This design was run with a modified .lib file in place of the original IHP SG13G2 PDK's. Gate delays, capacitances and power were changed (see the excerpt below), so these are not the results of the original IHP SG13G2. The PDK's .lef, .gds and wire RC files are unchanged.

`config.mk`:
```
export PLATFORM = ihp-sg13g2
export DESIGN_NAME = cmd_pad_serdes
export DESIGN_NICKNAME = d
export VERILOG_FILES = /design/src/rtl/cmd_pad_serdes.sv
export SDC_FILE = /design/constraint.sdc
export NUM_CORES = 1
export LEC_CHECK = 0
export BUFFER_PORTS_ARGS = -buffer_cell sg13g2_buf_2
export CAP_MARGIN = 0
export CORE_MARGIN = 20
export CORE_UTILIZATION = 55
export CTS_CLUSTER_SIZE = 8
export DETAILED_ROUTE_END_ITERATION = 6
export LIB_FILES = /design/modified/sg13g2_stdcell_typ_1p20V_25C.lib
export MAX_ROUTING_LAYER = Metal4
export PLACE_DENSITY = 0.87
export SYNTH_ARGS = -nofsm -noshare
export SYNTH_HDL_FRONTEND = slang
export SYNTH_SLANG_ARGS = --single-unit
export TNS_END_PERCENT = 30
```
`constraint.sdc`:
```
create_clock -name sd_clock -period 2.85 [get_ports sd_clock]
set_clock_uncertainty 0.1 [all_clocks]
set_input_delay 0.285 -clock sd_clock [delete_from_list [all_inputs] [get_ports sd_clock]]
set_output_delay 0.285 -clock sd_clock [all_outputs]
set_load 0.005 [all_outputs]
```
`src/rtl/cmd_pad_serdes.sv`:
```
// SD CMD pad serializer/deserializer: shifts out 48-bit commands with CRC7,
// captures 48/136-bit responses and reports CRC, end-bit and timeout status.
module cmd_pad_serdes #(
    parameter int unsigned NCR_MAX   = 64,
    parameter int unsigned SHORT_LEN = 48,
    parameter int unsigned LONG_LEN  = 136
) (
    input  logic                sd_clock,
    input  logic                reset,
    input  logic                reset_wrapper,
    input  logic                enable_pts,
    input  logic                enable_stp,
    input  logic                pad_state,
    input  logic                pad_enable,
    input  logic                long_resp,
    input  logic [39:0]         cmd_to_send,
    input  logic                cmd_in,
    output logic                cmd_out,
    output logic                cmd_oe,
    output logic                transmission_complete,
    output logic                reception_complete,
    output logic [LONG_LEN-1:0] pad_response,
    output logic                crc_error,
    output logic                timeout
);

    localparam logic [7:0] LP_NCR     = 8'(NCR_MAX);
    localparam logic [7:0] LP_SHORT   = 8'(SHORT_LEN);
    localparam logic [7:0] LP_LONG    = 8'(LONG_LEN);
    localparam logic [7:0] LP_TX_LEN  = 8'd48;
    localparam logic [7:0] LP_TX_CRC  = 8'd40;

    typedef enum logic [2:0] {IDLE, TX_SHIFT, TX_DONE, RX_WAIT, RX_SHIFT, RX_DONE} state_t;

    function automatic logic [6:0] crc7_step(input logic [6:0] c, input logic b);
        logic fb;
        fb = c[6] ^ b;
        return {c[5:0], 1'b0} ^ (fb ? 7'h09 : 7'h00);
    endfunction

    state_t              r_state, w_state;
    logic [47:0]         r_tx_sr, w_tx_sr;
    logic [LONG_LEN-1:0] r_rx_sr, w_rx_sr, w_rx_shifted;
    logic [7:0]          r_bit_cnt, w_bit_cnt;
    logic [7:0]          r_wait_cnt, w_wait_cnt;
    logic [6:0]          r_crc, w_crc;
    logic                r_long, w_long;
    logic                r_cmd_out, w_cmd_out;
    logic                r_cmd_oe, w_cmd_oe;
    logic                r_tx_done, w_tx_done;
    logic                r_rx_done, w_rx_done;
    logic [LONG_LEN-1:0] r_resp, w_resp;
    logic                r_crc_err, w_crc_err;
    logic                r_timeout, w_timeout;
    logic [7:0]          w_len;
    logic                w_crc_en;

    // r_bit_cnt counts bits already driven (TX) or captured (RX).
    always_comb begin
        w_state      = r_state;
        w_tx_sr      = r_tx_sr;
        w_rx_sr      = r_rx_sr;
        w_bit_cnt    = r_bit_cnt;
        w_wait_cnt   = r_wait_cnt;
        w_crc        = r_crc;
        w_long       = r_long;
        w_cmd_out    = 1'b1;
        w_cmd_oe     = 1'b0;
        w_tx_done    = r_tx_done;
        w_rx_done    = r_rx_done;
        w_resp       = r_resp;
        w_crc_err    = r_crc_err;
        w_timeout    = r_timeout;
        w_rx_shifted = {r_rx_sr[LONG_LEN-2:0], cmd_in};
        w_len        = r_long ? LP_LONG : LP_SHORT;
        // R2 CRC covers only bits 127..8; the leading byte is excluded
        w_crc_en     = r_long ? (r_bit_cnt >= LP_LONG - 8'd128 && r_bit_cnt < LP_LONG - 8'd8)
                              : (r_bit_cnt < LP_SHORT - 8'd8);

        case (r_state)
            IDLE: begin
                if (enable_pts) begin
                    w_tx_sr   = {cmd_to_send, 8'h01};
                    w_cmd_out = cmd_to_send[39];
                    w_cmd_oe  = pad_state & pad_enable;
                    w_crc     = crc7_step(7'd0, cmd_to_send[39]);
                    w_bit_cnt = 8'd1;
                    w_state   = TX_SHIFT;
                end else if (enable_stp) begin
                    w_long     = long_resp;
                    w_wait_cnt = '0;
                    w_bit_cnt  = '0;
                    w_rx_sr    = '0;
                    w_crc      = '0;
                    w_crc_err  = 1'b0;
                    w_timeout  = 1'b0;
                    w_state    = RX_WAIT;
                end
            end
            TX_SHIFT: begin
                if (!enable_pts) begin
                    w_state = IDLE;
                end else if (r_bit_cnt == LP_TX_LEN) begin
                    w_tx_done = 1'b1;
                    w_state   = TX_DONE;
                end else begin
                    w_cmd_oe  = pad_state & pad_enable;
                    w_bit_cnt = r_bit_cnt + 8'd1;
                    if (r_bit_cnt == LP_TX_CRC) begin
                        w_cmd_out = r_crc[6];
                        w_tx_sr   = {r_crc, 1'b1, 40'd0};
                    end else begin
                        w_cmd_out = r_tx_sr[46];
                        w_tx_sr   = {r_tx_sr[46:0], 1'b0};
                        if (r_bit_cnt < LP_TX_CRC)
                            w_crc = crc7_step(r_crc, r_tx_sr[46]);
                    end
                end
            end
            TX_DONE: begin
                if (!enable_pts) begin
                    w_tx_done = 1'b0;
                    w_state   = IDLE;
                end
            end
            RX_WAIT: begin
                if (!enable_stp) begin
                    w_state = IDLE;
                end else if (!cmd_in) begin
                    w_rx_sr   = w_rx_shifted;
                    w_bit_cnt = 8'd1;
                    if (w_crc_en)
                        w_crc = crc7_step(r_crc, cmd_in);
                    w_state   = RX_SHIFT;
                end else begin
                    w_wait_cnt = r_wait_cnt + 8'd1;
                    if (r_wait_cnt + 8'd1 == LP_NCR) begin
                        w_timeout = 1'b1;
                        w_resp    = '0;
                        w_rx_done = 1'b1;
                        w_state   = RX_DONE;
                    end
                end
            end
            RX_SHIFT: begin
                if (!enable_stp) begin
                    w_state = IDLE;
                end else begin
                    w_rx_sr   = w_rx_shifted;
                    w_bit_cnt = r_bit_cnt + 8'd1;
                    if (w_crc_en)
                        w_crc = crc7_step(r_crc, cmd_in);
                    if (r_bit_cnt + 8'd1 == w_len) begin
                        w_resp    = w_rx_shifted;
                        w_crc_err = (w_rx_shifted[7:1] != r_crc) | ~cmd_in;
                        w_timeout = 1'b0;
                        w_rx_done = 1'b1;
                        w_state   = RX_DONE;
                    end
                end
            end
            RX_DONE: begin
                if (!enable_stp) begin
                    w_rx_done = 1'b0;
                    w_state   = IDLE;
                end
            end
            default: w_state = IDLE;
        endcase
    end

    always_ff @(posedge sd_clock) begin
        if (reset || reset_wrapper) begin
            r_state    <= IDLE;
            r_tx_sr    <= '0;
            r_rx_sr    <= '0;
            r_bit_cnt  <= '0;
            r_wait_cnt <= '0;
            r_crc      <= '0;
            r_long     <= 1'b0;
            r_cmd_out  <= 1'b1;
            r_cmd_oe   <= 1'b0;
            r_tx_done  <= 1'b0;
            r_rx_done  <= 1'b0;
            r_resp     <= '0;
            r_crc_err  <= 1'b0;
            r_timeout  <= 1'b0;
        end else begin
            r_state    <= w_state;
            r_tx_sr    <= w_tx_sr;
            r_rx_sr    <= w_rx_sr;
            r_bit_cnt  <= w_bit_cnt;
            r_wait_cnt <= w_wait_cnt;
            r_crc      <= w_crc;
            r_long     <= w_long;
            r_cmd_out  <= w_cmd_out;
            r_cmd_oe   <= w_cmd_oe;
            r_tx_done  <= w_tx_done;
            r_rx_done  <= w_rx_done;
            r_resp     <= w_resp;
            r_crc_err  <= w_crc_err;
            r_timeout  <= w_timeout;
        end
    end

    assign cmd_out               = r_cmd_out;
    assign cmd_oe                = r_cmd_oe;
    assign transmission_complete = r_tx_done;
    assign reception_complete    = r_rx_done;
    assign pad_response          = r_resp;
    assign crc_error             = r_crc_err;
    assign timeout               = r_timeout;

endmodule

```
`ihp-sg13g2_excerpts/config.mk`:
```
# From ihp-sg13g2/config.mk (excerpt)
# A value set with ?= is a default, which the design's own settings replace.
export DONT_USE_CELLS += \
sg13g2_lgcp_1 \
sg13g2_sighold \
sg13g2_slgcp_1 \
sg13g2_dfrbp_2
export MIN_ROUTING_LAYER    ?= Metal2
export MAX_ROUTING_LAYER    ?= Metal5
```
`ihp-sg13g2_excerpts/tech.lef`:
```
# From ihp-sg13g2/lef/sg13g2_tech.lef (excerpt)
LAYER Metal1
  TYPE ROUTING ;
  DIRECTION HORIZONTAL ;
  PITCH 0.42 ;
  WIDTH 0.16 ;
END Metal1
LAYER Metal2
  TYPE ROUTING ;
  DIRECTION VERTICAL ;
  PITCH 0.48 ;
  WIDTH 0.20 ;
END Metal2
LAYER Metal3
  TYPE ROUTING ;
  DIRECTION HORIZONTAL ;
  PITCH 0.42 ;
  WIDTH 0.20 ;
END Metal3
LAYER Metal4
  TYPE ROUTING ;
  DIRECTION VERTICAL ;
  PITCH 0.48 ;
  WIDTH 0.20 ;
END Metal4
LAYER Metal5
  TYPE ROUTING ;
  DIRECTION HORIZONTAL ;
  PITCH 0.42 ;
  WIDTH 0.20 ;
END Metal5
# From ihp-sg13g2/lef/sg13g2_stdcell.lef (excerpt)
SITE CoreSite
  CLASS CORE ;
  SIZE 0.48 BY 3.78 ;
END CoreSite
```
`ihp-sg13g2_excerpts/setRC.tcl`:
```
# From ihp-sg13g2/setRC.tcl (excerpt)
# kohm/um and pF/um, for estimates until the routed wires are extracted.
set_layer_rc -layer Metal2 -resistance 2.53519E-03 -capacitance 1.69121E-04
set_layer_rc -layer Metal3 -resistance 1.54329E-03 -capacitance 1.82832E-04
set_layer_rc -layer Metal4 -resistance 6.31424E-04 -capacitance 1.66454E-04
set_layer_rc -layer Metal5 -resistance 6.84051E-04 -capacitance 8.57431E-05
set_wire_rc -signal -resistance 2.07259E-03 -capacitance 1.73072E-04
set_wire_rc -clock -resistance 2.48603E-03 -capacitance 1.44812E-04
```
`ihp-sg13g2_excerpts/modified/cells.lib`:
```
/* modified .lib: these are not the original PDK's values */
/* An excerpt, not the whole library; the values are the modified ones that the flow read. It holds,
   for a selection of cell families, the type with the most total area after synthesis of run 1. It
   also covers part of the worst setup path after layout of run 1. Some of that path's arcs have
   their delay table, with only the index points near the path's slews and loads. Of an arc's
   conditions, only those that set its delay on the path are kept. Further tables are examples, with
   their first few index points only. Everything else is left out. */
/* /design/modified/sg13g2_stdcell_typ_1p20V_25C.lib (modified) */
library (sg13g2_stdcell_typ_1p20V_25C) {
  delay_model : table_lookup;
  capacitive_load_unit (1,pf);
  leakage_power_unit : "1pW";
  time_unit : "1ns";
  voltage_unit : "1V";
  nom_voltage : 1.2;
  power_lut_template (POWER_7x7ds1) {
    variable_1 : input_transition_time;
    variable_2 : total_output_net_capacitance;
  }
  lu_table_template (TIMING_DELAY_7x7ds1) {
    variable_1 : input_net_transition;
    variable_2 : total_output_net_capacitance;
  }
  power_lut_template (passive_POWER_7x1ds1) {
    variable_1 : input_transition_time;
  }
  cell (sg13g2_a21oi_1) {
    area : 9.072;
    cell_leakage_power : 160.268;
    pin (Y) {
      direction : "output";
      function : "!((A1*A2)+B1)";
      max_capacitance : 0.3;
      internal_power () {
        related_pin : "B1";
        rise_power (POWER_7x7ds1) {
          index_1 ("0.0186, 0.0966");
          index_2 ("0.001, 0.0234");
          values ( \
            "0.0020284, 0.00243311", \
            "0.00197463, 0.00220801" \
          );
        }
      }
    }
    pin (A1) {
      direction : "input";
      capacitance : 0.00340573;
      rise_capacitance : 0.00337409;
      fall_capacitance : 0.00343737;
    }
    pin (A2) {
      direction : "input";
      capacitance : 0.00344592;
      rise_capacitance : 0.00349828;
      fall_capacitance : 0.00339357;
    }
    pin (B1) {
      direction : "input";
      capacitance : 0.00325247;
      rise_capacitance : 0.00333214;
      fall_capacitance : 0.0031728;
    }
  }
  cell (sg13g2_a221oi_1) {
    area : 14.5152;
    pin (Y) {
      direction : "output";
      function : "!((A1*A2)+(B1*B2)+C1)";
      max_capacitance : 0.3;
      timing () {
        related_pin : "B1";
        timing_sense : negative_unate;
        timing_type : combinational;
        when : "(A1 * !A2 * B2 * !C1)";
        cell_fall (TIMING_DELAY_7x7ds1) {
          index_1 ("0.174, 0.3294");
          index_2 ("0.001, 0.0234, 0.039");
          values ( \
            "0.078821, 0.178378, 0.233648", \
            "0.10147, 0.226578, 0.290563" \
          );
        }
      }
    }
    pin (A1) {
      direction : "input";
      capacitance : 0.0033522;
      rise_capacitance : 0.00332361;
      fall_capacitance : 0.00338079;
    }
    pin (A2) {
      direction : "input";
      capacitance : 0.00339279;
      rise_capacitance : 0.00344736;
      fall_capacitance : 0.00333823;
    }
    pin (B1) {
      direction : "input";
      capacitance : 0.00330472;
      rise_capacitance : 0.00329532;
      fall_capacitance : 0.00331412;
    }
    pin (B2) {
      direction : "input";
      capacitance : 0.00341327;
      rise_capacitance : 0.00348633;
      fall_capacitance : 0.00334021;
    }
    pin (C1) {
      direction : "input";
      capacitance : 0.00322717;
      rise_capacitance : 0.00331471;
      fall_capacitance : 0.00313963;
    }
  }
  cell (sg13g2_and2_1) {
    area : 9.072;
    cell_leakage_power : 220.176;
    pin (X) {
      direction : "output";
      function : "(A*B)";
      max_capacitance : 0.3;
      timing () {
        related_pin : "A";
        timing_sense : positive_unate;
        timing_type : combinational;
        cell_rise (TIMING_DELAY_7x7ds1) {
          index_1 ("0.0186, 0.0966");
          index_2 ("0.001, 0.0234, 0.039");
          values ( \
            "0.0616567, 0.125626, 0.16627", \
            "0.0915931, 0.156468, 0.197041" \
          );
        }
      }
    }
    pin (A) {
      direction : "input";
      capacitance : 0.00205947;
      rise_capacitance : 0.00206094;
      fall_capacitance : 0.002058;
    }
    pin (B) {
      direction : "input";
      capacitance : 0.00205426;
      rise_capacitance : 0.0020975;
      fall_capacitance : 0.00201102;
    }
  }
  cell (sg13g2_buf_1) {
    area : 7.2576;
    pin (X) {
      direction : "output";
      function : "A";
      max_capacitance : 0.3;
      timing () {
        related_pin : "A";
        timing_sense : positive_unate;
        timing_type : combinational;
        cell_rise (TIMING_DELAY_7x7ds1) {
          index_1 ("0.0966, 0.174, 0.3294");
          index_2 ("0.001, 0.0234, 0.039, 0.0648");
          values ( \
            "0.105377, 0.18952, 0.244951, 0.336156", \
            "0.131811, 0.216889, 0.272216, 0.363574", \
            "0.168793, 0.257434, 0.312656, 0.403602" \
          );
        }
      }
    }
    pin (A) {
      direction : "input";
      capacitance : 0.00201442;
      rise_capacitance : 0.00204053;
      fall_capacitance : 0.0019883;
    }
  }
  cell (sg13g2_buf_16) {
    area : 45.36;
    cell_leakage_power : 2327.46;
    pin (X) {
      direction : "output";
      function : "A";
      max_capacitance : 4.8;
    }
    pin (A) {
      direction : "input";
      capacitance : 0.0151744;
      rise_capacitance : 0.0154289;
      fall_capacitance : 0.01492;
    }
  }
  cell (sg13g2_dfrbpq_1) {
    area : 48.9888;
    cell_leakage_power : 770.879;
    pin (Q) {
      direction : "output";
      function : "IQ";
      max_capacitance : 0.3;
      timing () {
        related_pin : "CLK";
        timing_sense : non_unate;
        timing_type : rising_edge;
        cell_rise (TIMING_DELAY_7x7ds1) {
          index_1 ("0.0186, 0.0966, 0.174");
          index_2 ("0.0234, 0.039");
          values ( \
            "0.257005, 0.307252", \
            "0.301254, 0.351635", \
            "0.33089, 0.381258" \
          );
        }
      }
    }
    pin (CLK) {
      direction : "input";
      capacitance : 0.00265889;
      rise_capacitance : 0.00285058;
      fall_capacitance : 0.00243526;
      internal_power () {
        rise_power (passive_POWER_7x1ds1) {
          index_1 ("0.0186, 0.0966, 0.174");
          values ( \
            "0.0135876, 0.0131124, 0.0131449" \
          );
        }
      }
    }
    pin (D) {
      direction : "input";
      capacitance : 0.00136284;
      rise_capacitance : 0.00135315;
      fall_capacitance : 0.00137253;
    }
    pin (RESET_B) {
      direction : "input";
      capacitance : 0.00488319;
      rise_capacitance : 0.00489273;
      fall_capacitance : 0.00487524;
    }
    ff (IQ,IQN) {
      clear : "RESET_B'";
      clocked_on : "CLK";
      next_state : "D";
    }
  }
  cell (sg13g2_inv_1) {
    area : 5.4432;
    cell_leakage_power : 79.384;
    pin (Y) {
      direction : "output";
      function : "!(A)";
      max_capacitance : 0.3;
      timing () {
        related_pin : "A";
        timing_sense : negative_unate;
        timing_type : combinational;
        cell_rise (TIMING_DELAY_7x7ds1) {
          index_1 ("0.0186, 0.0966");
          index_2 ("0.001, 0.0234, 0.039");
          values ( \
            "0.0170687, 0.0704644, 0.106354", \
            "0.0330617, 0.105725, 0.143044" \
          );
        }
      }
    }
    pin (A) {
      direction : "input";
      capacitance : 0.00358431;
      rise_capacitance : 0.003649;
      fall_capacitance : 0.00351964;
    }
  }
  cell (sg13g2_mux2_1) {
    area : 18.144;
    cell_leakage_power : 243.876;
    pin (X) {
      direction : "output";
      function : "(!S*A0)+(S*A1)";
      max_capacitance : 0.3;
      timing () {
        related_pin : "A0";
        timing_sense : positive_unate;
        timing_type : combinational;
        cell_rise (TIMING_DELAY_7x7ds1) {
          index_1 ("0.0186, 0.0966");
          index_2 ("0.001, 0.0234");
          values ( \
            "0.06221, 0.117818", \
            "0.0901744, 0.146045" \
          );
        }
      }
    }
    pin (A0) {
      direction : "input";
      capacitance : 0.00244688;
      rise_capacitance : 0.00248425;
      fall_capacitance : 0.00240951;
    }
    pin (A1) {
      direction : "input";
      capacitance : 0.00253846;
      rise_capacitance : 0.00257567;
      fall_capacitance : 0.00250124;
    }
    pin (S) {
      direction : "input";
      capacitance : 0.00444427;
      rise_capacitance : 0.004485;
      fall_capacitance : 0.00440355;
    }
  }
  cell (sg13g2_nand2b_1) {
    area : 9.072;
    pin (Y) {
      direction : "output";
      function : "!(!A_N*B)";
      max_capacitance : 0.3;
      timing () {
        related_pin : "B";
        timing_sense : negative_unate;
        timing_type : combinational;
        cell_fall (TIMING_DELAY_7x7ds1) {
          index_1 ("0.0186, 0.0966, 0.174");
          index_2 ("0.0234, 0.039, 0.0648");
          values ( \
            "0.11263, 0.166993, 0.256745", \
            "0.142771, 0.19792, 0.288044", \
            "0.169006, 0.226903, 0.318291" \
          );
        }
      }
    }
    pin (A_N) {
      direction : "input";
      capacitance : 0.00237671;
      rise_capacitance : 0.00240843;
      fall_capacitance : 0.002345;
    }
    pin (B) {
      direction : "input";
      capacitance : 0.00320689;
      rise_capacitance : 0.00333233;
      fall_capacitance : 0.00308146;
    }
  }
  cell (sg13g2_nand3_1) {
    area : 9.072;
    cell_leakage_power : 97.647;
    pin (Y) {
      direction : "output";
      function : "!(A*B*C)";
      max_capacitance : 0.3;
      internal_power () {
        related_pin : "C";
        rise_power (POWER_7x7ds1) {
          index_1 ("0.0186, 0.0966");
          index_2 ("0.001, 0.0234");
          values ( \
            "0.00274748, 0.0027614", \
            "0.00249945, 0.00263676" \
          );
        }
      }
    }
    pin (A) {
      direction : "input";
      capacitance : 0.00305256;
      rise_capacitance : 0.00309068;
      fall_capacitance : 0.00301443;
    }
    pin (B) {
      direction : "input";
      capacitance : 0.00319006;
      rise_capacitance : 0.0033018;
      fall_capacitance : 0.00307831;
    }
    pin (C) {
      direction : "input";
      capacitance : 0.00315792;
      rise_capacitance : 0.00328627;
      fall_capacitance : 0.00302958;
    }
  }
  cell (sg13g2_nor2_1) {
    area : 7.2576;
    cell_leakage_power : 162.53;
    pin (Y) {
      direction : "output";
      function : "!(A+B)";
      max_capacitance : 0.3;
      timing () {
        related_pin : "A";
        timing_sense : negative_unate;
        timing_type : combinational;
        cell_rise (TIMING_DELAY_7x7ds1) {
          index_1 ("0.174, 0.3294");
          index_2 ("0.001, 0.0234, 0.039");
          values ( \
            "0.0596357, 0.175709, 0.245044", \
            "0.0715956, 0.212013, 0.286224" \
          );
        }
      }
    }
    pin (A) {
      direction : "input";
      capacitance : 0.00255417;
      rise_capacitance : 0.00253023;
      fall_capacitance : 0.00257811;
    }
    pin (B) {
      direction : "input";
      capacitance : 0.00245201;
      rise_capacitance : 0.00251393;
      fall_capacitance : 0.00239009;
    }
  }
  cell (sg13g2_nor3_1) {
    area : 9.072;
    pin (Y) {
      direction : "output";
      function : "!(A+B+C)";
      max_capacitance : 0.3;
      timing () {
        related_pin : "C";
        timing_sense : negative_unate;
        timing_type : combinational;
        cell_rise (TIMING_DELAY_7x7ds1) {
          index_1 ("0.0186, 0.0966, 0.174");
          index_2 ("0.001, 0.0234, 0.039");
          values ( \
            "0.0417772, 0.194486, 0.298313", \
            "0.0607453, 0.216843, 0.321077", \
            "0.0732623, 0.239892, 0.343888" \
          );
        }
      }
    }
    pin (A) {
      direction : "input";
      capacitance : 0.00252922;
      rise_capacitance : 0.00249491;
      fall_capacitance : 0.00256353;
    }
    pin (B) {
      direction : "input";
      capacitance : 0.0025387;
      rise_capacitance : 0.00253063;
      fall_capacitance : 0.00254678;
    }
    pin (C) {
      direction : "input";
      capacitance : 0.00243496;
      rise_capacitance : 0.00249999;
      fall_capacitance : 0.00236993;
    }
  }
  cell (sg13g2_o21ai_1) {
    area : 9.072;
    cell_leakage_power : 130.439;
    pin (Y) {
      direction : "output";
      function : "!((A1+A2)*B1)";
      max_capacitance : 0.3;
      timing () {
        related_pin : "A1";
        timing_sense : negative_unate;
        timing_type : combinational;
        cell_rise (TIMING_DELAY_7x7ds1) {
          index_1 ("0.0186, 0.0966");
          index_2 ("0.001, 0.0234, 0.039");
          values ( \
            "0.0661731, 0.221391, 0.327674", \
            "0.0943948, 0.253472, 0.360035" \
          );
        }
      }
    }
    pin (A1) {
      direction : "input";
      capacitance : 0.00343898;
      rise_capacitance : 0.00353346;
      fall_capacitance : 0.0033445;
    }
    pin (A2) {
      direction : "input";
      capacitance : 0.00340741;
      rise_capacitance : 0.00359809;
      fall_capacitance : 0.00321673;
    }
    pin (B1) {
      direction : "input";
      capacitance : 0.00327382;
      rise_capacitance : 0.00336561;
      fall_capacitance : 0.00318203;
    }
  }
  cell (sg13g2_or2_1) {
    area : 9.072;
    cell_leakage_power : 172.343;
    pin (X) {
      direction : "output";
      function : "(A+B)";
      max_capacitance : 0.3;
      timing () {
        related_pin : "A";
        timing_sense : positive_unate;
        timing_type : combinational;
        cell_rise (TIMING_DELAY_7x7ds1) {
          index_1 ("0.0186, 0.0966, 0.174");
          index_2 ("0.001, 0.0234, 0.039");
          values ( \
            "0.0450934, 0.0978728, 0.132619", \
            "0.0748243, 0.128022, 0.162811", \
            "0.0939976, 0.147891, 0.182647" \
          );
        }
      }
    }
    pin (A) {
      direction : "input";
      capacitance : 0.00251812;
      rise_capacitance : 0.00250849;
      fall_capacitance : 0.00252775;
    }
    pin (B) {
      direction : "input";
      capacitance : 0.00234306;
      rise_capacitance : 0.00239594;
      fall_capacitance : 0.00229018;
    }
  }
  cell (sg13g2_tiehi) {
    area : 7.2576;
    cell_leakage_power : 105.1;
    pin (L_HI) {
      direction : "output";
      function : "1";
    }
  }
  cell (sg13g2_xor2_1) {
    area : 14.5152;
    cell_leakage_power : 179.272;
    pin (X) {
      direction : "output";
      function : "(A^B)";
      max_capacitance : 0.3;
      timing () {
        related_pin : "A";
        timing_sense : non_unate;
        timing_type : combinational;
        cell_rise (TIMING_DELAY_7x7ds1) {
          index_1 ("0.0186, 0.0966, 0.174");
          index_2 ("0.001, 0.0234");
          values ( \
            "0.0769313, 0.249774", \
            "0.114415, 0.293135", \
            "0.137354, 0.329635" \
          );
        }
      }
    }
    pin (A) {
      direction : "input";
      capacitance : 0.00517074;
      rise_capacitance : 0.00523229;
      fall_capacitance : 0.00510919;
    }
    pin (B) {
      direction : "input";
      capacitance : 0.00462205;
      rise_capacitance : 0.00469509;
      fall_capacitance : 0.00454901;
    }
  }
}
```
(results with the modified .lib)
-- Word-level counts from Yosys, hierarchy flattened
Cells that the tools add are included.
- bits in registers: 351
- input bits: 49
- output and inout port bits: 142
- logic and storage cells: 165
- $add $sub $neg: 2
- magnitude comparators: 3
- equal/unequal tests: 30
- muxes and demuxes: 85
- bitwise operators: 8
- reductions and logical operators: 23
- operators by type and width (cell ; count):
    two-way mux 136 bit ; 5
    two-way mux 135 bit ; 5
    case mux 135 bit (3 select lines) ; 1
    case mux 136 bit (2 select lines) ; 1
    two-way mux 47 bit ; 4
    case mux 47 bit (2 select lines) ; 1
    two-way mux 8 bit ; 11
    two-way mux 7 bit ; 10
    two-way mux 3 bit ; 11
    inequality test 2 bit, second input constant ; 16
    case mux 8 bit (4 select lines) ; 1
    case mux 7 bit (4 select lines) ; 1
    two-way mux 1 bit ; 23
    case mux 3 bit (6 select lines) ; 1
    AND reduction 6 bit ; 3
    adder 8 x 1 -> 8 bit, second input constant ; 2
    == test 8 x 6 -> 1 bit, second input constant ; 2
    case mux 8 bit (2 select lines) ; 1
    AND reduction 7 bit ; 2
    bitwise XOR 7 x 4 -> 7 bit ; 2
    two-way mux 4 bit ; 3
    AND reduction 5 bit ; 2
    nonzero test 2 bit ; 5
    inequality test 3 bit, second input constant ; 3
    25 further kinds ; 35

-- Logic depth before layout (Yosys ltp)
Gate-level depths: netlist of run 1.
- depth after elaboration: 8
- mapped depth: 11
- depth with buffers taken out: 6

-- Worst setup path before layout of run 1
OpenSTA, ideal clock, no wires.
- path kind: flip-flop to flip-flop
- from: reg r_wait_cnt[1]
- to: reg r_resp[6], in the netlist pad_response[6]
- setup time: 0.148 ns
- arrival: 1.276 ns
- required time: 2.602 ns
- path slack: 1.326 ns
- cell stages (with the launch flop): 11
- path buffers: 5
- clock period less this slack: 1.524 ns
- cells stage by stage: dfrbpq_1 > buf_8 > and4_1 > buf_8 > nand4_1 > a21o_1 > a21o_1 > buf_8 > buf_16 > buf_16 > o21ai_1
- word-level cells in the longest chain between the ends: 4
- ends and longest elaborated chain (what ; RTL line ; source):
    from (decl) ; 45 ; logic [7:0] r_wait_cnt, w_wait_cnt;
    from (signal assigned) ; 193 ; r_wait_cnt <= w_wait_cnt;
    adder 8 x 1 -> 8 bit ; 137 ; if (r_wait_cnt + 8'd1 == LP_NCR) begin
    == test 8 x 7 -> 1 bit ; 137 ;
    inequality test 2 bit (no line) ; -- ;
    AND reduction 6 bit (no line) ; -- ;
    to (signal assigned) ; 200 ; r_resp <= w_resp;
    to (decl) ; 52 ; logic [LONG_LEN-1:0] r_resp, w_resp;
No other way between the ends.
A chain may end at the register's enable or synchronous reset.

-- Worst setup path after layout of run 1
- from: reg r_state[0]
- to: reg r_tx_sr[17]
- word-level cells in the longest chain between the ends: 3
- elaborated cells on any way between the ends: 8
- classes of those cells: 4 x eq/ne; 1 x mux; 3 x reduce/logical
- ends and longest elaborated chain (what ; RTL line ; source):
    from (decl) ; 41 ; state_t r_state, w_state;
    from (signal assigned) ; 189 ; r_state <= w_state;
    == test 3 x 1 -> 1 bit / zero test 3 bit (equally long branches) ; 80 ; case (r_state)
    inequality test 2 bit (no line) / nonzero test 2 bit (equally long branches) ; -- ;
    AND reduction 4 bit (no line) ; -- ;
    to (signal assigned) ; 190 ; r_tx_sr <= w_tx_sr;
    to (decl) ; 42 ; logic [47:0] r_tx_sr, w_tx_sr;
Several ways; a longest one is shown, not always the timed one.

-- Use of the excerpt's cells after synthesis of run 1
- instances and area (cell ; count ; area (um^2)):
    dfrbpq_1 ; 351 ; 17195.1
    nand3_1 ; 291 ; 2640.0
    a21oi_1 ; 176 ; 1596.7
    o21ai_1 ; 163 ; 1478.7
    buf_16 ; 21 ; 952.6
    buf_1 ; 84 ; 609.6
    nor2_1 ; 71 ; 515.3
    a221oi_1 ; 31 ; 450.0
    mux2_1 ; 20 ; 362.9
    nor3_1 ; 36 ; 326.6
    xor2_1 ; 14 ; 203.2
    and2_1 ; 21 ; 190.5
    nand2b_1 ; 14 ; 127.0
    inv_1 ; 9 ; 49.0
    or2_1 ; 5 ; 45.4
    tiehi ; 1 ; 7.3
    types not in the excerpt (17) ; 422 ; 3727.8
    all cells ; 1730 ; 30477.5

-- Slew, load and delay along the final worst setup path of run 1
Extracted parasitics: loads include the wires, and delays are computed at the effective capacitance, not at the whole load.
- path kind: flip-flop to flip-flop
- launch clock arrival: 0.4079 ns
- arcs (cell ; timing arc ; transitions ; wire delay to the input (ns) ; input slew (ns) ; fanout ; load (pF) ; cell delay (ns)):
    dfrbpq_1 ; CLK -> Q ; rise -> rise ; 0.0000 ; 0.0328 ; 6 ; 0.0264 ; 0.2746
    buf_1 ; A -> X ; rise -> rise ; 0.0003 ; 0.1311 ; 5 ; 0.0185 ; 0.1830
    buf_1 ; A -> X ; rise -> rise ; 0.0001 ; 0.1068 ; 7 ; 0.0360 ; 0.2374
    nor2b_1 ; B_N -> Y ; rise -> rise ; 0.0005 ; 0.1933 ; 3 ; 0.0215 ; 0.1908
    nand2b_1 ; B -> Y ; rise -> fall ; 0.0004 ; 0.1573 ; 7 ; 0.0394 ; 0.2216
    nor2_1 ; A -> Y ; fall -> rise ; 0.0010 ; 0.2014 ; 8 ; 0.0366 ; 0.2411
    buf_1 ; A -> X ; rise -> rise ; 0.0007 ; 0.2416 ; 8 ; 0.0420 ; 0.3000
    a221oi_1 ; B1 -> Y ; rise -> fall ; 0.0005 ; 0.2242 ; 1 ; 0.0037 ; 0.0992
    nor3_1 ; C -> Y ; fall -> rise ; 0.0000 ; 0.0788 ; 1 ; 0.0170 ; 0.1675
- arrival: 2.3271 ns
- required time: 2.9747 ns
- path slack: 0.6476 ns

(results with the modified .lib)
==> run summary, run 1 <==
Total grt overflow: 0
Drt wl/cell: 24.6 µm
DP Worst Slack: 0.733 ns
Residual DRC count: 0
Worst rel slew slack: 0.760
Antenna Cells: 0
Num CTS Buffers: 53
Worst Tran Pin Value: 0.601 ns
Status: finished clean
Complex-gate fraction of the synthesized area: 0.126
Final WS setup: 0.648 ns
Simple-gate share of the synthesized area: 0.206
WL Metal2: 33000 µm
Main synth FF type: dfrbpq_1
Mapped Avg Cell Area: 17.6 µm²
Most frequent CP cell: buf_1
Worst Path Max Fanout: 8
Non-filler instance count after layout: 2437
Starting density of the core: 0.562
WL Metal3: 23700 µm
DR iter-0 viols: 898
CTS clk-pin slew, worst paths: 0.04 ns
Netlist cell types: 33
Routability cong.: 0.640
Share of cells above drive strength 1: 0.109
# Post-CTS Setup Buffers: 0
Slowest stage delay, CP: 0.30 ns
CTS H-Tree Depth: 3
Sequential-to-total area share from yosys stat: 0.564
Crit path cell chain: buf_1 > buf_1 > nor2b_1 > nand2b_1 > nor2_1 > buf_1 > a221oi_1 > nor3_1
Slew Limit Fails: 0
R2R cell count: 8
Xor/xnor share of the synthesized area: 0.00810
Total wire length: 60000 µm
Endpoint type of the worst setup path: flip-flop
Core Region: 0.0542 mm²
Die Wd: 275 µm
Pre-antenna DRT Iters: 5
GR Util All Layers: 0.139
Via-per-instance ratio: 5.88
Dpl hpwl: 45000 µm
First-pass GRT wire length: 94100 µm
Worst VDD drop: 6.34 mV
WHS: 0.0488 ns
Antenna violations before repair: 0
Fin crit share: 0.773
Hold path cells: 4
Final Total Pwr: 12900 µW
Post-synth design cell area: 0.0305 mm²
Max cap viols: 0
Mux cell area share after synthesis: 0.0119
Vias: 14330
TritonCTS Sinks: 351
Syn Inst Count: 1730
Die area: 0.0758 mm²
Layout Nets: 2483
Area delta synth->final: 21.9%
Hold Vio Cnt, Final: 0
Top layer in use: Metal4
Worst skew pair latency: 0.41 ns
Die Ht: 275 µm
CP arrival: 2.33 ns
Post-route minimum period: 2.20 ns
Yosys warns: 1
P per Cell Area: 347 mW/mm²
CP max-delay cell: buf_1
Setup tns final: 0 ns
Port Buffers: 190
DRT antenna net count: 0
Setup violators final: 0
Metal4 wire length: 3360 µm
Commonest cells after routing, fill and taps aside: dfrbpq_1 (351), tiehi (351), nand3_1 (291)
Crit path kind: reg -> reg
Root Buffer: buf_8
CTS tree: done
Number of synthesized register bits: 351
I/O pin total: 191
RSZ-0062 raised after global routing: false
WP data required: 2.97 ns
Static Leak: 2.21 µW
Placed instance count: 2338
Largest family of logic cells by synthesized area: simple AND/OR/NAND/NOR gates
Max-fanout violation count: 0
Worst setup SP type: flip-flop
FMAX: 454 MHz
Row cnt: 61
Number of global-route vias before repair: 14266
Hold crit path type: in -> reg
Tap cell count: 0
Largest net degree at the start of global routing: 9
Clk buf depth: 3
-- metal layers --
metal   up-vias  GRT usage
Metal2     6500      0.270
Metal3      486      0.139
Metal4        0    0.00699
Metal1     7344          -
Metal5        -          -
-- stage by stage --
step	area, µm²	utilization
2_1_floorplan	33000	-
5_1_grt	37100	0.685
3_3_place_gp	34100	0.628
6_report	37100	0.685
3_5_place_dp	34100	0.628
4_1_cts	37100	0.685
-- synthesized netlist by cell type, drive strengths merged, types with 5 or more instances --
cell,instances,area share
and2,21,0.0063
nand2b,14,0.0042
buf,177,0.081
nor2,72,0.017
xor2,14,0.0067
nor2b,5,0.0015
a22oi,22,0.0078
nand2,289,0.069
a21o,7,0.0029
o21ai,163,0.049
inv,9,0.0016
or2,5,0.0015
a221oi,31,0.015
mux2,20,0.012
nand4,6,0.0021
dfrbpq,351,0.56
nor3,36,0.011
nor4,5,0.0018
nand3,291,0.087
a21oi,176,0.052
-- power by group --
| part | internal, µW | total, µW | switching (µW) |
|---|---|---|---|
| sequential | 8240 | 8250 | 15.0 |
| combinational | 162 | 464 | 302 |
| clock | 2850 | 4170 | 1320 |
-- path summary, 6_finish.rpt --
kind | from | slack [ns] | to
setup reg to reg | r_state[0] | 0.65 | r_tx_sr[17]
setup / recovery | r_state[0] | 0.65 | r_tx_sr[17]
hold reg to reg | pad_response[86] | 0.21 | pad_response[86]
hold / removal | reset_wrapper | 0.05 | r_tx_sr[43]
-- sequential cells by signal (all words and copies together), names as in the netlist --
| signal | cells |
|---|---|
| transmission_complete | 1 |
| reception_complete | 1 |
| r_tx_sr | 47 |
| timeout | 1 |
| r_state | 3 |
| pad_response | 136 |
| r_long | 1 |
| r_rx_sr | 135 |
| r_crc | 7 |
| cmd_oe | 1 |
| r_bit_cnt | 8 |
| cmd_out | 1 |
| r_wait_cnt | 8 |
| crc_error | 1 |
-- critical path: cells and delay by family, from the launching register on --
kind | cells | cell delay, ns
compound gates | 1 | 0.10
buf+inv | 3 | 0.72
flops | 1 | 0.27
simple gates | 4 | 0.82
-- kinds of logic after synthesis --
| group | after synthesis |
|---|---|
| AO/OA/AOI/OAI | 399 |
| XOR/XNOR | 17 |
| buffers and inverters | 186 |
| flip-flops | 351 |
| multiplexers | 20 |
| other | 1 |
| AND/OR/NAND/NOR | 756 |
-- timing repair --
| action | in CTS | in global routing |
|---|---|---|
| resized for setup | 0 | 0 |
| endpoints found under the hold margin | 39 | 1 |
| hold buffers | 40 | 1 |
-- layout make-up --
| type | count | area [µm²] |
|---|---|---|
| clock buffer | 58 | 2400 |
| fill | 2488 | 17100 |
| inverter | 9 | 49.0 |
| sequential | 351 | 17200 |
| multi-input combinational | 1192 | 10700 |
| timing repair buffer | 476 | 4210 |
| tie | 351 | 2550 |
No activity file was read; power rests on OpenSTA's default activity.
==> run 2, diff against run 1 <==
- CORE_UTILIZATION: 55 -> 53
- clock period: 2.85 -> 1.9 ns (I/O delays scaled with it)
(results with the modified .lib)
==> run summary, run 2 (synthesis gave the netlist of run 1 again) <==
Status: finished clean (unchanged)
Post-route minimum period: 1.80 ns (was 2.20 ns)
Total grt overflow: 0 (unchanged)
Total wire length: 62600 µm (was 60000 µm)
WP data required: 2.06 ns (was 2.97 ns)
First-pass GRT wire length: 97200 µm (was 94100 µm)
Drt wl/cell: 25.2 µm (was 24.6 µm)
CTS H-Tree Depth: 3 (unchanged)
Starting density of the core: 0.543 (was 0.562)
GR Util All Layers: 0.142 (was 0.139)
Most common cell after layout, fill and taps aside: tiehi
Core Region: 0.0561 mm² (was 0.0542 mm²)
R2R Path Start: r_wait_cnt[2] (was r_state[0])
Worst setup SP type: flip-flop (unchanged)
HP Start: enable_pts (was reset_wrapper)
Slowest stage delay, CP: 0.25 ns (was 0.30 ns)
CTS tree: done (unchanged)
R2R setup slack: 0.10 ns (was 0.65 ns)
R2R cell count: 9 (was 8)
Multi-input gate area: 0.0107 mm² (about the same)
Util after Layout: 0.678 (was 0.685)
Root Buffer: buf_8 (unchanged)
Die area: 0.0783 mm² (was 0.0758 mm²)
Slew Limit Fails: 0 (unchanged)
Hold path cells: 6 (was 4)
Commonest cells after routing, fill and taps aside: tiehi (351), dfrbpq_1 (349), nand3_1 (291) (was dfrbpq_1 (351), tiehi (351), nand3_1 (291))
Hold Vio Cnt, Final: 0 (unchanged)
Post-route cell area: 0.0381 mm² (was 0.0371 mm²)
Fin crit share: 0.947 (was 0.773)
Vias: 14629 (was 14330)
Number of global-route vias before repair: 14173 (was 14266)
Most frequent CP cell: a21o_1 (was buf_1)
Static Leak: 2.38 µW (was 2.21 µW)
Port Buffers: 190 (unchanged)
# fillers: 2531 (was 2488)
Die Wd: 280 µm (was 275 µm)
CP max-delay cell: dfrbpq_1 (was buf_1)
DR iter-0 viols: 962 (was 898)
Setup tns final: 0 ns (unchanged)
Worst VDD drop: 8.65 mV (was 6.34 mV)
Setup violators final: 0 (unchanged)
Residual DRC count: 0 (unchanged)
Clk buf depth: 3 (unchanged)
Crit path kind: reg -> reg (unchanged)
Gr busiest metal: Metal2 (unchanged)
TritonCTS Sinks: 351 (unchanged)
P per Cell Area: 511 mW/mm² (was 347 mW/mm²)
Worst skew pair latency: 0.41 ns (about the same)
CTS clk-pin slew, worst paths: 0.03 ns (was 0.04 ns)
Num CTS Buffers: 53 (unchanged)
Layout Nets: 2530 (was 2483)
Max cap viols: 0 (unchanged)
Max-fanout violation count: 0 (unchanged)
DRT antenna net count: 0 (unchanged)
Dpl hpwl: 46200 µm (was 45000 µm)
Antenna violations before repair: 0 (unchanged)
Worst Path Max Fanout: 8 (unchanged)
Hold crit path type: in -> reg (unchanged)
Worst rel slew slack: 0.796 (was 0.760)
Placed standard-cell area: 0.0349 mm² (was 0.0341 mm²)
Metal4 Track Usage GR: 0.00677 (was 0.00699)
Tap cell count: 0 (unchanged)
I/O pin total: 191 (unchanged)
FMAX: 556 MHz (was 454 MHz)
Share of cells above drive strength 1: 0.132 (was 0.109)
Crit path cell chain: and4_2 > nand4_1 > a21o_1 > a21o_1 > buf_8 > buf_2 > buf_1 > buf_4 > o21ai_1 (was buf_1 > buf_1 > nor2b_1 > nand2b_1 > nor2_1 > buf_1 > a221oi_1 > nor3_1)
Largest register FFs: 136 (unchanged)
Die Ht: 280 µm (was 275 µm)
CP arrival: 1.96 ns (was 2.33 ns)
Via-per-instance ratio: 5.89 (was 5.88)
Area delta synth->final: 24.9% (was 21.9%)
Hold EP: r_bit_cnt[0] (was r_tx_sr[43])
Reg area: 0.0172 mm² (about the same)
Antenna Cells: 0 (unchanged)
Largest net degree at the start of global routing: 9 (unchanged)
GR Util Metal2: 0.276 (was 0.270)
Worst Tran Pin Value: 0.512 ns (was 0.601 ns)
Routability cong.: 0.629 (was 0.640)
Pre-antenna DRT Iters: 5 (unchanged)
Row cnt: 62 (was 61)
Endpoint type of the worst setup path: flip-flop (unchanged)
Metal3 Usage GRT: 0.143 (was 0.139)
Worst r2r dst: pad_response[12] (was r_tx_sr[17])
## run 2: worst max-delay path, delay by kind of cell, from the launching register on
| kind | cells | cell delay [ns] |
|---|---|---|
| buffers and inverters | 4 | 0.54 |
| AND/OR/NAND/NOR | 2 | 0.38 |
| AO/OA/AOI/OAI | 3 | 0.37 |
| flip-flops | 1 | 0.25 |
## run 2: per-stage QoR
step           setup WS (ns)  hold WS, ns  cells  total power, µW
2_1_floorplan          0.376        0.171   2080            13000
6_report               0.101       0.0675   2484            19500
3_3_place_gp           0.152        0.200   2373            13200
3_5_place_dp          0.0168        0.204   2376            13200
4_1_cts               0.0136       0.0355   2480            19500
5_1_grt             -0.00236       0.0668   2484            19900
## run 2: worst max-delay path by stage
| stage | start | end | slack, ns | cells after the start |
|---|---|---|---|---|
| after floorplan | r_wait_cnt[1] | pad_response[6] | 0.38 | 10 |
| after global placement | r_state[0] | pad_response[22] | 0.15 | 9 |
| after detailed placement | r_wait_cnt[1] | pad_response[12] | 0.02 | 9 |
| after CTS | r_wait_cnt[1] | pad_response[12] | 0.01 | 9 |
| after global routing | r_state[2] | r_rx_sr[26] | -0.002 | 10 |
| final | r_wait_cnt[2] | pad_response[12] | 0.10 | 9 |
## run 2: repair_timing
action | in CTS | in global routing
hold buffers | 46 | 0
endpoints found under the hold margin | 45 | 0
setup endpoints to repair | 0 | 66
setup buffers | 0 | 4
resized for setup | 0 | 19
## run 2: where the power goes
part | total, µW | internal [µW] | switching, µW
registers | 12400 | 12400 | 21.5
logic | 793 | 316 | 477
clock network | 6300 | 4270 | 2030
total | 19500 | 16900 | 2530
## run 2: per-layer routing
metal   routed length [µm]  vias up
Metal1                   -     7459
Metal2               34100     6599
Metal3               24600      571
Metal4                3890        0
Metal5                   0        -
## run 2: layout make-up
cell class,count,area share
inverter,9,0.00133
tie,351,0.0669
sequential,351,0.452
clock buffer,58,0.0630
multi-input combinational,1192,0.282
timing repair buffer,523,0.135
